$ cat src/rtl/uart_cmd_controller_pkg.sv
// ============================================================================
// Module  : uart_cmd_controller_pkg
// Brief   : Shared frame constants and state encodings for the uart command
//           controller and its response serializer.
// Revision: 1.0 - initial release
// ============================================================================
`default_nettype none

package uart_cmd_controller_pkg;

    localparam int CAC_UART_BITLEN   = 8;
    localparam int CAC_UART_ERRORNUM = 4;

    localparam logic [7:0] CAC_CMD_HDR       = 8'hA5;
    localparam logic [7:0] CAC_CMD_WR        = 8'h01;
    localparam logic [7:0] CAC_CMD_RD        = 8'h02;
    localparam logic [7:0] CAC_STAT_OK       = 8'h00;
    localparam logic [7:0] CAC_STAT_BAD_CHK  = 8'h01;
    localparam logic [7:0] CAC_STAT_BAD_CMD  = 8'h02;
    localparam logic [7:0] CAC_STAT_TIMEOUT  = 8'h03;

    typedef enum logic [2:0] {
        S_HUNT = 3'd0,
        S_CMD  = 3'd1,
        S_ADDR = 3'd2,
        S_DATA = 3'd3,
        S_CHK  = 3'd4,
        S_EXEC = 3'd5,
        S_RESP = 3'd6
    } ctl_state_t;

    typedef enum logic [0:0] {
        SER_IDLE = 1'b0,
        SER_SEND = 1'b1
    } ser_state_t;

endpackage

`default_nettype wire

$ cat src/rtl/uart_cmd_tx_serializer.sv
// ============================================================================
// Module  : uart_cmd_tx_serializer
// Brief   : Emits a response frame HDR STAT [DATA x NB] CHK into the uart TX
//           FIFO under tx_full backpressure and pulses o_done on the last byte.
// Revision: 1.0 - initial release
// ============================================================================
`default_nettype none

module uart_cmd_tx_serializer
    import uart_cmd_controller_pkg::*;
#(
    parameter int BITLEN     = CAC_UART_BITLEN,
    parameter int DATA_WIDTH = 32
) (
    input  logic                  clk,
    input  logic                  rstb,
    input  logic                  i_start,
    input  logic [BITLEN-1:0]     i_stat,
    input  logic [DATA_WIDTH-1:0] i_data,
    input  logic                  i_has_data,
    input  logic                  i_tx_full,
    output logic [BITLEN-1:0]     o_tx_data,
    output logic                  o_tx_write,
    output logic                  o_done
);

    localparam int NB    = DATA_WIDTH / BITLEN;
    localparam int IDX_W = $clog2(NB + 3);

    ser_state_t              r_state;
    ser_state_t              w_state_nxt;
    logic [IDX_W-1:0]        r_idx;
    logic [IDX_W-1:0]        r_last;
    logic [BITLEN-1:0]       r_stat;
    logic [BITLEN-1:0]       r_chk;
    logic [BITLEN-1:0]       r_tx_data;
    logic [DATA_WIDTH-1:0]   r_data;
    logic                    r_tx_write;
    logic                    r_done;
    logic                    w_emit;
    logic                    w_is_last;
    logic [BITLEN-1:0]       w_byte;

    assign w_is_last = (r_idx == r_last);

    // Index 0 is always the header so a stale r_last after reset cannot alias it
    always_comb begin
        if (r_idx == '0)
            w_byte = BITLEN'(CAC_CMD_HDR);
        else if (r_idx == IDX_W'(1))
            w_byte = r_stat;
        else if (w_is_last)
            w_byte = r_chk;
        else
            w_byte = r_data[DATA_WIDTH-1 -: BITLEN];
    end

    // Never write on consecutive cycles so tx_full always reflects our last push
    always_comb begin
        w_state_nxt = r_state;
        w_emit      = 1'b0;
        case (r_state)
            SER_IDLE: begin
                if (i_start) begin
                    w_state_nxt = SER_SEND;
                    w_emit      = !i_tx_full;
                end
            end
            SER_SEND: begin
                if (!r_tx_write && !i_tx_full) begin
                    w_emit = 1'b1;
                    if (w_is_last)
                        w_state_nxt = SER_IDLE;
                end
            end
            default: w_state_nxt = SER_IDLE;
        endcase
    end

    always_ff @(posedge clk or negedge rstb) begin
        if (!rstb)
            r_state <= SER_IDLE;
        else
            r_state <= w_state_nxt;
    end

    always_ff @(posedge clk or negedge rstb) begin
        if (!rstb) begin
            r_idx      <= '0;
            r_last     <= '0;
            r_stat     <= '0;
            r_chk      <= '0;
            r_data     <= '0;
            r_tx_data  <= '0;
            r_tx_write <= 1'b0;
            r_done     <= 1'b0;
        end else begin
            r_tx_write <= w_emit;
            r_done     <= w_emit && (r_state == SER_SEND) && w_is_last;
            if (w_emit)
                r_tx_data <= w_byte;
            if (r_state == SER_IDLE && i_start) begin
                r_stat <= i_stat;
                r_chk  <= i_stat;
                r_data <= i_data;
                r_last <= i_has_data ? IDX_W'(NB + 2) : IDX_W'(2);
                r_idx  <= w_emit ? IDX_W'(1) : '0;
            end else if (w_emit) begin
                r_idx <= w_is_last ? '0 : r_idx + IDX_W'(1);
                if (r_idx >= IDX_W'(2) && !w_is_last) begin
                    r_chk  <= r_chk ^ r_data[DATA_WIDTH-1 -: BITLEN];
                    r_data <= {r_data[DATA_WIDTH-BITLEN-1:0], {BITLEN{1'b0}}};
                end
            end
        end
    end

    assign o_tx_data  = r_tx_data;
    assign o_tx_write = r_tx_write;
    assign o_done     = r_done;

endmodule

`default_nettype wire

$ cat src/rtl/uart_cmd_controller.sv
// ============================================================================
// Module  : uart_cmd_controller
// Brief   : Parses framed register read/write commands from the uart RX FIFO,
//           drives the register bus and returns a framed status response.
// Revision: 1.0 - initial release
// ============================================================================
`default_nettype none

module uart_cmd_controller
    import uart_cmd_controller_pkg::*;
#(
    parameter int BITLEN      = CAC_UART_BITLEN,
    parameter int ADDR_WIDTH  = 8,
    parameter int DATA_WIDTH  = 32,
    parameter int ERR_WIDTH   = $clog2(CAC_UART_ERRORNUM),
    parameter int TIMEOUT_CYC = 1_000_000
) (
    input  logic                  clk,
    input  logic                  rstb,
    input  logic [BITLEN-1:0]     rx_data,
    input  logic                  rx_empty,
    output logic                  rx_read,
    input  logic [ERR_WIDTH-1:0]  rx_error,
    output logic [BITLEN-1:0]     tx_data,
    output logic                  tx_write,
    input  logic                  tx_full,
    output logic [ADDR_WIDTH-1:0] reg_addr,
    output logic [DATA_WIDTH-1:0] reg_wdata,
    output logic                  reg_wr,
    output logic                  reg_rd,
    input  logic [DATA_WIDTH-1:0] reg_rdata,
    input  logic                  reg_ack,
    output logic                  busy,
    output logic [7:0]            frame_err_cnt
);

    localparam int NB     = DATA_WIDTH / BITLEN;
    localparam int BCNT_W = (NB > 1) ? $clog2(NB) : 1;
    localparam int TMO_W  = $clog2(TIMEOUT_CYC + 1);

    ctl_state_t              r_state;
    ctl_state_t              w_state_nxt;
    logic                    r_rx_read;
    logic                    r_cap;
    logic                    r_is_wr;
    logic                    r_bad_cmd;
    logic [BCNT_W-1:0]       r_bcnt;
    logic [BITLEN-1:0]       r_chk;
    logic [ADDR_WIDTH-1:0]   r_addr_sh;
    logic [DATA_WIDTH-1:0]   r_data_sh;
    logic [ADDR_WIDTH-1:0]   r_reg_addr;
    logic [DATA_WIDTH-1:0]   r_reg_wdata;
    logic                    r_reg_wr;
    logic                    r_reg_rd;
    logic [7:0]              r_err_cnt;
    logic [TMO_W-1:0]        r_tmo;

    logic                    w_byte_vld;
    logic                    w_in_parse;
    logic                    w_want_byte;
    logic                    w_tmo_exp;
    logic                    w_parse_abort;
    logic                    w_err_inc;
    logic                    w_ser_start;
    logic [BITLEN-1:0]       w_ser_stat;
    logic                    w_ser_has_data;
    logic                    w_ser_done;

    assign w_byte_vld    = r_cap;
    assign w_in_parse    = (r_state == S_CMD) || (r_state == S_ADDR) ||
                           (r_state == S_DATA) || (r_state == S_CHK);
    // One read in flight at a time: fetch, then capture, then the next fetch
    assign w_want_byte   = ((r_state == S_HUNT) || w_in_parse) && !rx_empty &&
                           !r_rx_read && !r_cap;
    assign w_tmo_exp     = (r_tmo == TMO_W'(TIMEOUT_CYC - 1));
    assign w_parse_abort = (rx_error != '0) || (w_tmo_exp && !w_byte_vld);

    always_comb begin
        w_state_nxt    = r_state;
        w_ser_start    = 1'b0;
        w_ser_stat     = BITLEN'(CAC_STAT_OK);
        w_ser_has_data = 1'b0;
        w_err_inc      = 1'b0;
        case (r_state)
            S_HUNT: begin
                if (w_byte_vld && rx_data == BITLEN'(CAC_CMD_HDR))
                    w_state_nxt = S_CMD;
            end
            S_CMD, S_ADDR, S_DATA, S_CHK: begin
                if (w_parse_abort) begin
                    w_state_nxt = S_HUNT;
                    w_err_inc   = 1'b1;
                end else if (w_byte_vld) begin
                    if (r_state == S_CMD) begin
                        w_state_nxt = S_ADDR;
                    end else if (r_state == S_ADDR) begin
                        w_state_nxt = r_is_wr ? S_DATA : S_CHK;
                    end else if (r_state == S_DATA) begin
                        if (r_bcnt == BCNT_W'(NB - 1))
                            w_state_nxt = S_CHK;
                    end else if (r_bad_cmd) begin
                        w_state_nxt = S_RESP;
                        w_ser_start = 1'b1;
                        w_ser_stat  = BITLEN'(CAC_STAT_BAD_CMD);
                        w_err_inc   = 1'b1;
                    end else if (rx_data != r_chk) begin
                        w_state_nxt = S_RESP;
                        w_ser_start = 1'b1;
                        w_ser_stat  = BITLEN'(CAC_STAT_BAD_CHK);
                        w_err_inc   = 1'b1;
                    end else begin
                        w_state_nxt = S_EXEC;
                    end
                end
            end
            S_EXEC: begin
                // reg_ack is checked before the timeout so it wins a tie
                if (r_is_wr) begin
                    w_state_nxt = S_RESP;
                    w_ser_start = 1'b1;
                end else if (reg_ack) begin
                    w_state_nxt    = S_RESP;
                    w_ser_start    = 1'b1;
                    w_ser_has_data = 1'b1;
                end else if (w_tmo_exp) begin
                    w_state_nxt = S_RESP;
                    w_ser_start = 1'b1;
                    w_ser_stat  = BITLEN'(CAC_STAT_TIMEOUT);
                    w_err_inc   = 1'b1;
                end
            end
            S_RESP: begin
                if (w_ser_done)
                    w_state_nxt = S_HUNT;
            end
            default: w_state_nxt = S_HUNT;
        endcase
    end

    always_ff @(posedge clk or negedge rstb) begin
        if (!rstb)
            r_state <= S_HUNT;
        else
            r_state <= w_state_nxt;
    end

    always_ff @(posedge clk or negedge rstb) begin
        if (!rstb) begin
            r_rx_read   <= 1'b0;
            r_cap       <= 1'b0;
            r_is_wr     <= 1'b0;
            r_bad_cmd   <= 1'b0;
            r_bcnt      <= '0;
            r_chk       <= '0;
            r_addr_sh   <= '0;
            r_data_sh   <= '0;
            r_reg_addr  <= '0;
            r_reg_wdata <= '0;
            r_reg_wr    <= 1'b0;
            r_reg_rd    <= 1'b0;
            r_err_cnt   <= '0;
            r_tmo       <= '0;
        end else begin
            r_rx_read <= w_want_byte;
            r_cap     <= r_rx_read;
            r_reg_wr  <= 1'b0;
            if (w_byte_vld) begin
                case (r_state)
                    S_CMD: begin
                        r_is_wr   <= (rx_data == BITLEN'(CAC_CMD_WR));
                        r_bad_cmd <= (rx_data != BITLEN'(CAC_CMD_WR)) &&
                                     (rx_data != BITLEN'(CAC_CMD_RD));
                        r_chk     <= rx_data;
                        r_bcnt    <= '0;
                    end
                    S_ADDR: begin
                        r_addr_sh <= ADDR_WIDTH'(rx_data);
                        r_chk     <= r_chk ^ rx_data;
                    end
                    S_DATA: begin
                        r_data_sh <= {r_data_sh[DATA_WIDTH-BITLEN-1:0], rx_data};
                        r_chk     <= r_chk ^ rx_data;
                        r_bcnt    <= r_bcnt + BCNT_W'(1);
                    end
                    default: ;
                endcase
            end
            // Bus address/data only change when a validated command executes
            if (r_state == S_CHK && w_state_nxt == S_EXEC) begin
                r_reg_addr <= r_addr_sh;
                if (r_is_wr) begin
                    r_reg_wdata <= r_data_sh;
                    r_reg_wr    <= 1'b1;
                end else begin
                    r_reg_rd <= 1'b1;
                end
            end
            if (r_state == S_EXEC && w_ser_start)
                r_reg_rd <= 1'b0;
            if (w_err_inc && r_err_cnt != 8'hFF)
                r_err_cnt <= r_err_cnt + 8'd1;
            if (w_state_nxt != r_state || w_byte_vld || !(w_in_parse || r_state == S_EXEC))
                r_tmo <= '0;
            else
                r_tmo <= r_tmo + TMO_W'(1);
        end
    end

    uart_cmd_tx_serializer #(
        .BITLEN     (BITLEN),
        .DATA_WIDTH (DATA_WIDTH)
    ) u_tx_ser (
        .clk        (clk),
        .rstb       (rstb),
        .i_start    (w_ser_start),
        .i_stat     (w_ser_stat),
        .i_data     (reg_rdata),
        .i_has_data (w_ser_has_data),
        .i_tx_full  (tx_full),
        .o_tx_data  (tx_data),
        .o_tx_write (tx_write),
        .o_done     (w_ser_done)
    );

    assign rx_read       = r_rx_read;
    assign reg_addr      = r_reg_addr;
    assign reg_wdata     = r_reg_wdata;
    assign reg_wr        = r_reg_wr;
    assign reg_rd        = r_reg_rd;
    assign busy          = (r_state != S_HUNT);
    assign frame_err_cnt = r_err_cnt;

endmodule

`default_nettype wire

$ cat config.mk
export PLATFORM = asap7
export DESIGN_NAME = uart_cmd_controller
export DESIGN_NICKNAME = d
export VERILOG_FILES = /design/src/rtl/uart_cmd_controller_pkg.sv /design/src/rtl/uart_cmd_tx_serializer.sv /design/src/rtl/uart_cmd_controller.sv
export SDC_FILE = /design/constraint.sdc
export NUM_CORES = 1
export LEC_CHECK = 0
export BUFFER_PORTS_ARGS = -buffer_cell BUFx3_ASAP7_75t_R
export CAP_MARGIN = 20
export CORE_ASPECT_RATIO = 2
export CORE_MARGIN = 1.5
export CORE_UTILIZATION = 45
export CORNER = BC
export CTS_BUF_LIST = BUFx2_ASAP7_75t_R
export CTS_CLUSTER_DIAMETER = 40
export CTS_CLUSTER_SIZE = 28
export DETAILED_ROUTE_END_ITERATION = 7
export PLACE_DENSITY = 0.7
export SLEW_MARGIN = 20
export SYNTH_ARGS = -nofsm -noshare
export SYNTH_HDL_FRONTEND = slang
export SYNTH_SLANG_ARGS = --single-unit
$ cat constraint.sdc
# times in ps, capacitances in fF
create_clock -name clk -period 315 [get_ports clk]
set_clock_uncertainty 20 [all_clocks]
set_input_delay 15.75 -clock clk [delete_from_list [all_inputs] [get_ports clk]]
set_output_delay 15.75 -clock clk [all_outputs]
set_load 2 [all_outputs]
==> impl_metrics.env, run 1 <==
export IMPL_ys_types=42
export IMPL_netlist_instances=865
export IMPL_cts_setup_buffers=0
export IMPL_synth_seq_cells=185
export IMPL_power_density_mw_per_mm2=8140
export IMPL_grt_max_degree=53
export IMPL_vias=9816
export IMPL_tightest_slew_ps=141
export IMPL_pre_cts_ws_ps=19.5
export IMPL_ios=108
export IMPL_seq_area_frac_synth=0.524
export IMPL_relSlewSlack=0.561
export IMPL_design_area_um2=178
export IMPL_drc=0
export IMPL_die_w_um=15.2
export IMPL_p_leak_nw=95.4
export IMPL_layout_commonest_cell="BUFx2"
export IMPL_dr_pass1_iters=4
export IMPL_critPathCaptureType="register"
export IMPL_io_buffer_count=107
export IMPL_worst_slack_ps=9.42
export IMPL_synth_warnings=1
export IMPL_fin_crit_ps=306
export IMPL_synth_area_um2=134
export IMPL_cts_root_buf="BUFx2"
export IMPL_n_fill_cell=1448
export IMPL_slowest_delay_ps=50
export IMPL_ant_nets=0
export IMPL_die_y_um=27.4
export IMPL_syn_avg_cell_area_um2=0.155
export IMPL_antenna_cells=0
export IMPL_initial_core_util=0.458
export IMPL_insertion_delay_ps=67
export IMPL_max_cap_violations=0
export IMPL_clock_fmax_ghz=3.27
export IMPL_clk_pin_slew_ps=34
export IMPL_area_growth_synth_to_final_pct=33.0
export IMPL_cp_max_fo=16
export IMPL_final_hold_viol_count=0
export IMPL_place_inst=1316
export IMPL_peakVddDrop_v=0.00313
export IMPL_wl_per_cell_um=1.76
export IMPL_m2_length_um=947
export IMPL_cts_made_buffers=17
export IMPL_gp_congestion=0.535
export IMPL_crit_chain="XNOR2x2, OR4x1, OR4x1, AO22x2, NAND2x2, BUFx4f, AND3x1, AO221x1, BUFx2"
export IMPL_dp_hpwl_um=1840
export IMPL_post_drt_via_cell_ratio=6.07
export IMPL_core_um2=292
export IMPL_arrival_ps=338
export IMPL_critical_path_slowest_cell="DFFASRHQNx1"
export IMPL_crit_path_start_kind="register"
export IMPL_std_cell_rows=89
export IMPL_grt_pass1_vias=9547
export IMPL_post_dp_cell_area_um2=156
export IMPL_numClockSinks=185
export IMPL_status="finished, final reports clean"
export IMPL_crit_type="register to register"
export IMPL_clock_path_buffers=2
export IMPL_die_area_um2=416
export IMPL_drtIter0Drc=324
export IMPL_hold_class="primary input to asynchronous set/reset pin"
export IMPL_setup_violations=0
export IMPL_fin_cells=1617
export IMPL_setup_tns_ps=0
export IMPL_path_common_cell="OR4x1"
export IMPL_wirelength_um=2850
export IMPL_rsz0062_at_grt="no"
export IMPL_cts_tree="done"
export IMPL_fin_crit_sh=0.970
export IMPL_layout_common_cells="288 x BUFx2, 185 x DFFASRHQNx1, 185 x TIEHIx1"
export IMPL_grt_pass1_wl_um=4680
export IMPL_final_nets=1474
export IMPL_wl_m4_um=202
export IMPL_htree_levels=4
export IMPL_slew_violations=0
export IMPL_drive_gt1_frac=0.429
export IMPL_wl_m3_um=1610
export IMPL_grt_util_all_layers=0.0858
export IMPL_crit_required_ps=347
export IMPL_gr_total_overflow=0
## sequential cells by signal, summed over array words and instances (netlist names)
name / count
r_bad_cmd: 1
r_data_sh: 32
u_tx_ser.r_last: 2
r_tmo: 20
rx_read: 1
u_tx_ser.o_done: 1
u_tx_ser.r_state: 1
r_is_wr: 1
u_tx_ser.o_tx_write: 1
reg_wdata: 32
reg_rd: 1
r_state: 3
r_chk: 8
reg_addr: 8
u_tx_ser.r_chk: 8
u_tx_ser.r_data: 32
reg_wr: 1
u_tx_ser.r_stat: 2
frame_err_cnt: 8
r_addr_sh: 8
u_tx_ser.o_tx_data: 8
r_bcnt: 2
r_cap: 1
u_tx_ser.r_idx: 3
## metal layers
layer | track usage | vias to the layer above | part of all wire
M1 | - | 3808 | -
M2 | 0.172 | 5434 | 0.33
M3 | 0.196 | 496 | 0.57
M4 | 0.0198 | 78 | 0.071
M5 | 0.0267 | 0 | 0.030
M6 | 0 | 0 | 0
M7 | 0 | - | 0
## worst max-delay path, delay by kind of cell (launching register included)
family	cells	cell delay [ps]
buffers and inverters	2	41
XOR/XNOR	1	27
AO/OA/AOI/OAI	2	40
flip-flops	1	50
AND/OR/NAND/NOR	4	108
## cell families after synthesis
group,count (synthesis),synth area share
AO/OA/AOI/OAI,205,0.181
XOR/XNOR,32,0.0384
buffers and inverters,163,0.0637
flip-flops,185,0.524
other,1,0.000327
AND/OR/NAND/NOR,279,0.193
## where the power goes
part | internal (W) | switching (W) | total [W]
sequential | 0.000680 | 0.0000438 | 0.000724
combinational | 0.000167 | 0.000144 | 0.000312
clock | 0.000102 | 0.000311 | 0.000413
## final cells by class
class                   count  area (µm²)  share of cell area
flip-flops and latches    185        70.1               0.394
multi-input cells         516        55.1               0.310
repair buffers            403        31.8               0.179
tie cells                 185        8.09              0.0455
inverters                 119        5.23              0.0294
well taps                 178        5.19              0.0292
clock buffers              18        1.31             0.00738
clock inverters            13       0.991             0.00558
## repair_timing
action,CTS,global route
hold buffers,269,1
setup endpoints to repair,0,1
gates resized for setup,0,1
endpoints found under the hold margin,276,1
## worst paths after layout
path                                from             endpoint  slack (ps)  depth (start not counted)
worst max-delay path            r_chk[4]    u_tx_ser.r_idx[0]           9                          9
worst min-delay path                rstb        reg_wdata[19]          10                          6
worst max register to register  r_chk[4]    u_tx_ser.r_idx[0]           9                          9
worst min register to register   rx_read                r_cap          15                          1
max in group asynchronous           rstb  u_tx_ser.o_tx_write         169                          7
min in group clk                 reg_ack   u_tx_ser.r_last[2]          10                          8
## cells in the mapped netlist (all sizes together)
master	number	area, µm²
INV	119	5.23
AO32	1	0.117
OA31	1	0.219
OAI21	19	2.22
AOI22	1	0.146
DFFASRHQN	185	70.1
XOR2	13	2.08
OA22	1	0.146
AND2	84	7.35
AO21	42	3.67
NOR3	2	0.321
AOI211	3	0.525
AO211	3	0.700
AO31	3	0.700
NAND3	3	0.481
OA21	25	2.55
OR4	10	1.05
OR2	11	0.962
OA211	8	0.933
OR5	4	0.467
AO221	26	3.79
AND5	4	0.467
BUF	44	3.28
AND3	32	2.81
NAND2	41	3.65
AND4	17	1.81
AO22	2	0.277
XNOR2	19	3.05
NOR2	39	3.41
OR3	32	2.99
AOI21	70	8.16
TIEHI	1	0.0437
## stage by stage
step	total power, W	util	hold slack (ps)
6_report	0.00145	0.609	9.57
5_1_grt	0.00150	0.609	3.27
4_1_cts	0.00145	0.609	2.11
3_5_place_dp	0.000979	0.534	9.73
3_3_place_gp	0.000977	0.534	9.64
2_1_floorplan	0.000898	-	-21.2
Power figures use the tool's default switching activity.
==> run 2, diff against run 1 <==
- SKIP_CTS_REPAIR_TIMING: default -> 1
- SYNTH_HIERARCHICAL: default -> 1
- SYNTH_MINIMUM_KEEP_SIZE: default -> 0
==> run 2 against run 1 <==
Compared with the run above:
- maximum frequency fell by 0.82%
- flip-flop and latch count grew 6
- clock-buffer cell count is 1 higher
- core utilization shrank 1.0 points
==> impl_metrics.env, run 2 <==
export IMPL_status="finished, final reports clean"
export IMPL_synth_seq_cells=191
export IMPL_hold_start="rx_error[0]"
export IMPL_sw_frac_of_total=0.383
export IMPL_ios=108
export IMPL_die_y_um=28.3
export IMPL_htree_levels=4
export IMPL_tightest_slew_ps=262
export IMPL_grt_pass1_vias=8970
export IMPL_ys_flop_type="DFFASRHQNx1"
export IMPL_r2r_start="r_tmo[11]"
export IMPL_grt_pass1_wl_um=4660
export IMPL_dr_pass1_iters=4
export IMPL_synth_warnings=33
export IMPL_synth_area_leaders="DFFASRHQNx1 50%, AOI21x1 7.4%, AND2x2 4.6%"
export IMPL_worstHoldEndpoint="u_tx_ser/r_stat[1]"
export IMPL_synth_compound_area_frac=0.194
export IMPL_p_int_w=0.00132
export IMPL_reg2reg_depth=10
export IMPL_wirelength_um=3190
export IMPL_crit_required_ps=346
export IMPL_syn_avg_cell_area_um2=0.153
export IMPL_fin_crit_sh=0.978
export IMPL_min_delay_path_depth=7
export IMPL_slew_violations=0
export IMPL_worstSetupStartpoint="r_tmo[11]"
export IMPL_r2r_slack_ps=7
export IMPL_final_nets=1548
export IMPL_antenna_cells=0
export IMPL_cts_made_buffers=17
export IMPL_insertion_delay_ps=68
export IMPL_dp_hpwl_um=2140
export IMPL_crit_type="register to register"
export IMPL_power_density_mw_per_mm2=11300
export IMPL_grt_util_all_layers=0.0809
export IMPL_worst_slack_ps=6.89
export IMPL_critPathCaptureType="register"
export IMPL_numClockSinks=191
export IMPL_peakVddDrop_v=0.00452
export IMPL_die_w_um=15.6
export IMPL_power_frac_comb=0.343
export IMPL_fin_crit_ps=308
export IMPL_layout_common_cells="269 x BUFx2, 191 x DFFASRHQNx1, 191 x TIEHIx1"
export IMPL_final_hold_viol_count=0
export IMPL_synth_area_um2=144
export IMPL_crit_path_start_kind="register"
export IMPL_clock_fmax_ghz=3.25
export IMPL_crit_chain="BUFx3, AND4x1, AND5x1, NAND3x1, AOI21x1, AO21x2, NAND2x2, BUFx3, OA211x2, AOI21x1"
export IMPL_ant_nets=0
export IMPL_synth_top_area_frac=0.503
export IMPL_netlist_instances=940
export IMPL_std_cell_rows=93
export IMPL_setup_tns_ps=0
export IMPL_critical_path_slowest_cell="DFFASRHQNx1"
export IMPL_max_cap_violations=0
export IMPL_arrival_ps=339
export IMPL_cts_root_buf="BUFx2"
export IMPL_r2r_end="u_tx_ser/r_data[9]"
export IMPL_drc=0
export IMPL_seq_area_frac_synth=0.503
export IMPL_synth_common_cells="191 x DFFASRHQNx1, 105 x INVx1, 91 x AOI21x1"
export IMPL_design_area_um2=189
export IMPL_grt_max_degree=67
export IMPL_synthXorXnorAreaFrac=0.0370
export IMPL_cts_tree="done"
export IMPL_power_frac_seq=0.442
export IMPL_ys_types=42
export IMPL_synthAdderAreaFrac=0
export IMPL_pwr_share_clk=0.215
export IMPL_yosysTopAreaCell="DFFASRHQNx1"
export IMPL_die_area_um2=443
export IMPL_setup_violations=0
export IMPL_clock_path_buffers=2
export IMPL_pre_cts_ws_ps=9.11
export IMPL_io_buffer_count=107
export IMPL_synth_async_reset_ratio=1.00
export IMPL_layout_commonest_cell="BUFx2"
export IMPL_area_growth_synth_to_final_pct=31.5
export IMPL_post_dp_cell_area_um2=167
export IMPL_p_leak_nw=104
export IMPL_hold_class="primary input to register"
export IMPL_gr_total_overflow=0
export IMPL_core_um2=316
export IMPL_n_fill_cell=1670
export IMPL_clk_pin_slew_ps=38
export IMPL_vias=10751
export IMPL_synthMostInstantiatedCell="DFFASRHQNx1"
export IMPL_synth_comb_area_leader="simple AND/OR/NAND/NOR gates"
export IMPL_synthSimpleGateAreaFrac=0.196
export IMPL_post_drt_via_cell_ratio=6.32
export IMPL_slowest_delay_ps=49
export IMPL_initial_core_util=0.456
export IMPL_relSlewSlack=0.181
export IMPL_rsz0062_at_grt="no"
export IMPL_drtIter0Drc=278
export IMPL_drive_gt1_frac=0.421
export IMPL_p_switching_w=0.000821
export IMPL_gp_congestion=0.534
export IMPL_wl_per_cell_um=1.88
export IMPL_cp_max_fo=22
[run 2: cell count changes in the layout (fill, tap and decap cells not counted), sizes merged, moves of 9 or more]
cell   previous run  this run
OR4              10        27
OR3              32        23
INV             132       113
AO221            26         7
AOI21            70        91
AO32              1        10
OA211             8        32
[run 2: worst max-delay path, delay by kind of cell (launching register included)]
kind            cells  cell delay (ps)
simple gates        4               82
compound gates      4               82
flops               1               49
buf+inv             2               53
[run 2: layer usage]
metal  GRT usage  vias up  routed length (µm)
M7             0        -                   0
M6             0        0                   0
M5        0.0215        0                 100
M4        0.0253       88                 247
M3         0.172      586                1710
M2         0.175     5974                1130
M1             -     4103                   -
[run 2: metrics by stage]
| stage | hold slack [ps] | cells | util | power (W) |
|---|---|---|---|---|
| 3_3_place_gp | 12.9 | 1412 | 0.527 | 0.00162 |
| 6_report | 5.93 | 1700 | 0.599 | 0.00215 |
| 3_5_place_dp | 12.8 | 1412 | 0.527 | 0.00162 |
| 4_1_cts | -64.4 | 1444 | 0.539 | 0.00207 |
| 2_1_floorplan | -21.2 | 1134 | - | 0.00150 |
| 5_1_grt | 0.393 | 1700 | 0.599 | 0.00222 |
[run 2: final cells by class]
type                    count  area (µm²)  area share
clock buffers              19        1.39     0.00732
repair buffers            409        32.8       0.173
well taps                 186        5.42      0.0287
inverters                 105        4.59      0.0243
tie cells                 197        8.62      0.0455
flip-flops and latches    191        72.4       0.383
clock inverters            13        2.32      0.0123
multi-input cells         580        61.7       0.326
[run 2: worst max path at each step]
stage	cells past startpoint	to	slack [ps]
2_1_floorplan	12	u_tx_ser/r_data[30]	3
3_3_place_gp	9	u_tx_ser/r_chk[6]	13
3_5_place_dp	9	u_tx_ser/r_chk[6]	9
4_1_cts	9	u_tx_ser/r_chk[6]	1
5_1_grt	10	u_tx_ser/r_data[17]	0.3
6_report	10	u_tx_ser/r_data[9]	7
[run 2: power by group through the flow]
stage / registers [W] / clock network [W] / logic, W
floorplan: 0.000932 / 0 / 0.000571
global placement: 0.000968 / 0 / 0.000650
detailed placement: 0.000969 / 0 / 0.000655
CTS: 0.000947 / 0.000471 / 0.000656
global route: 0.000958 / 0.000496 / 0.000765
finish: 0.000949 / 0.000461 / 0.000736
[run 2: cells by family (layout without fill, tap and decap cells)]
family                    count (synthesis)  count (layout)
AOI/OAI and AO/OA                       245             245
xor gates and xnor gates                 33              33
buffers and inverters                   166             546
DFF                                     191             191
other                                     3             197
and+or+nand+nor                         302             302
==> run 3, diff against run 2 <==
- PLACE_DENSITY: 0.7 -> 0.67
- clock period: 315 -> 290 ps (I/O delays scaled with it)
==> run 3 against run 2 <==
Compared with the run above:
- sequential share of layout area down 0.84 points
- combinational power up 14%
- core utilization up 1.3 points
- power up 9.9%
- maximum frequency up 7.1%
- largest power group unchanged
==> impl_metrics.env, run 3 (synthesis results as in run 2) <==
export IMPL_r2r_end="r_tmo[2]"
export IMPL_initial_core_util=0.456
export IMPL_die_y_um=28.3
export IMPL_grt_pass1_vias=9171
export IMPL_crit_required_ps=321
export IMPL_cts_made_buffers=17
export IMPL_dp_hpwl_um=2220
export IMPL_reg2reg_depth=8
export IMPL_clk_pin_slew_ps=39
export IMPL_std_cell_rows=93
export IMPL_grt_pass1_wl_um=4750
export IMPL_final_util=0.612
export IMPL_antenna_cells=0
export IMPL_max_cap_violations=0
export IMPL_power_frac_seq=0.434
export IMPL_fin_crit_ps=288
export IMPL_worst_slack_ps=2.23
export IMPL_worstSetupStartpoint="r_chk[3]"
export IMPL_cts_root_buf="BUFx2"
export IMPL_relSlewSlack=0.333
export IMPL_drive_gt1_frac=0.441
export IMPL_insertion_delay_ps=68
export IMPL_grt_util_all_layers=0.0827
export IMPL_crit_type="register to register"
export IMPL_clock_fmax_ghz=3.47
export IMPL_power_frac_comb=0.355
export IMPL_layout_common_cells="271 x BUFx2, 191 x DFFASRHQNx1, 191 x TIEHIx1"
export IMPL_worstSetupEndpoint="r_tmo[2]"
export IMPL_ios=108
export IMPL_core_um2=316
export IMPL_drc=0
export IMPL_hold_class="primary input to register"
export IMPL_rsz0062_at_grt="yes"
export IMPL_drtIter0Drc=300
export IMPL_crit_path_start_kind="register"
export IMPL_r2r_start="r_chk[3]"
export IMPL_gr_total_overflow=0
export IMPL_gp_congestion=0.535
export IMPL_fin_crit_sh=0.992
export IMPL_numClockSinks=191
export IMPL_p_leak_nw=110
export IMPL_die_w_um=15.6
export IMPL_htree_levels=4
export IMPL_wirelength_um=3340
export IMPL_dr_pass1_iters=5
export IMPL_wl_per_cell_um=1.92
export IMPL_grt_max_degree=66
export IMPL_cts_tree="done"
export IMPL_slew_violations=0
export IMPL_status="finished, final reports clean"
export IMPL_cp_max_fo=10
export IMPL_sw_frac_of_total=0.384
export IMPL_vias=11079
export IMPL_post_drt_via_cell_ratio=6.35
export IMPL_io_buffer_count=107
export IMPL_n_fill_cell=1611
export IMPL_power_density_mw_per_mm2=12200
export IMPL_p_switching_w=0.000906
export IMPL_final_nets=1593
export IMPL_die_area_um2=443
export IMPL_pwr_share_clk=0.211
export IMPL_layout_commonest_cell="BUFx2"
export IMPL_tightest_slew_ps=213
export IMPL_critPathCaptureType="register"
export IMPL_r2r_slack_ps=2
export IMPL_peakVddDrop_v=0.00443
export IMPL_final_hold_viol_count=0
export IMPL_area_growth_synth_to_final_pct=34.4
export IMPL_pre_cts_ws_ps=0.184
export IMPL_arrival_ps=319
export IMPL_ant_nets=0
export IMPL_p_int_w=0.00145
export IMPL_setup_violations=0
export IMPL_worst_hold_slack_ps=6.24
export IMPL_clock_path_buffers=2
run 3: cell types whose count changed in the layout (fill, tap and decap cells not counted), moves of 2 or more:
| cell | change |
|---|---|
| BUFx3 | +30 |
| BUFx6f | +8 |
| INVx5 | +4 |
| BUFx2 | +2 |
| BUFx4f | +2 |
| INVx4 | -2 |
run 3: critical path, stage by stage (launching register included):
cell	delay (ps)
DFFASRHQNx1	51
XNOR2x2	28
OR4x1	34
NOR2x1	18
AND3x1	23
OR5x1	18
AND5x1	36
BUFx6f	18
AND3x1	20
run 3: worst min path at each step:
stage	startpoint	end	slack (ps)	cells after the start
2_1_floorplan	rstb	frame_err_cnt[0]	-22	0
3_3_place_gp	rx_empty	rx_read	11	3
3_5_place_dp	rx_empty	rx_read	11	3
4_1_cts	rx_empty	rx_read	-67	3
5_1_grt	rx_data[5]	r_data_sh[5]	0.9	7
6_report	rx_data[1]	r_is_wr	6	8
run 3: area by class of cell:
cell class                      instances  area (µm²)  area share
Tie cell                              197        8.62      0.0445
Timing Repair Buffer                  453        37.0       0.191
Clock inverter                         14        1.95      0.0101
Inverter                              105        4.61      0.0238
Sequential cell                       191        72.4       0.374
Tap cell                              186        5.42      0.0280
Clock buffer                           17        1.24     0.00641
Multi-Input combinational cell        581        62.2       0.322
run 3: metrics by stage:
stage,cells,area (µm²),total power [W],TNS [ps]
after floorplan,1134,153,0.00163,-454
after global placement,1439,169,0.00177,0
after detailed placement,1439,169,0.00178,0
after CTS,1470,173,0.00227,-107
after global routing,1744,193,0.00243,-15.9
final,1744,193,0.00236,0
run 3: layer usage:
metal	wire, µm	GRT usage	part of all wire
M6	0	0	0
M5	108	0.0256	0.032
M2	1140	0.171	0.34
M3	1840	0.182	0.55
M7	0	0	0
M4	251	0.0229	0.075
run 3: power by group through the flow:
stage / clock (W) / combinational, W / sequential [W]
floorplan: 0 / 0.000622 / 0.00101
finish: 0.000498 / 0.000837 / 0.00102
detailed placement: 0 / 0.000737 / 0.00104
CTS: 0.000507 / 0.000739 / 0.00102
global placement: 0 / 0.000731 / 0.00104
global route: 0.000532 / 0.000869 / 0.00103
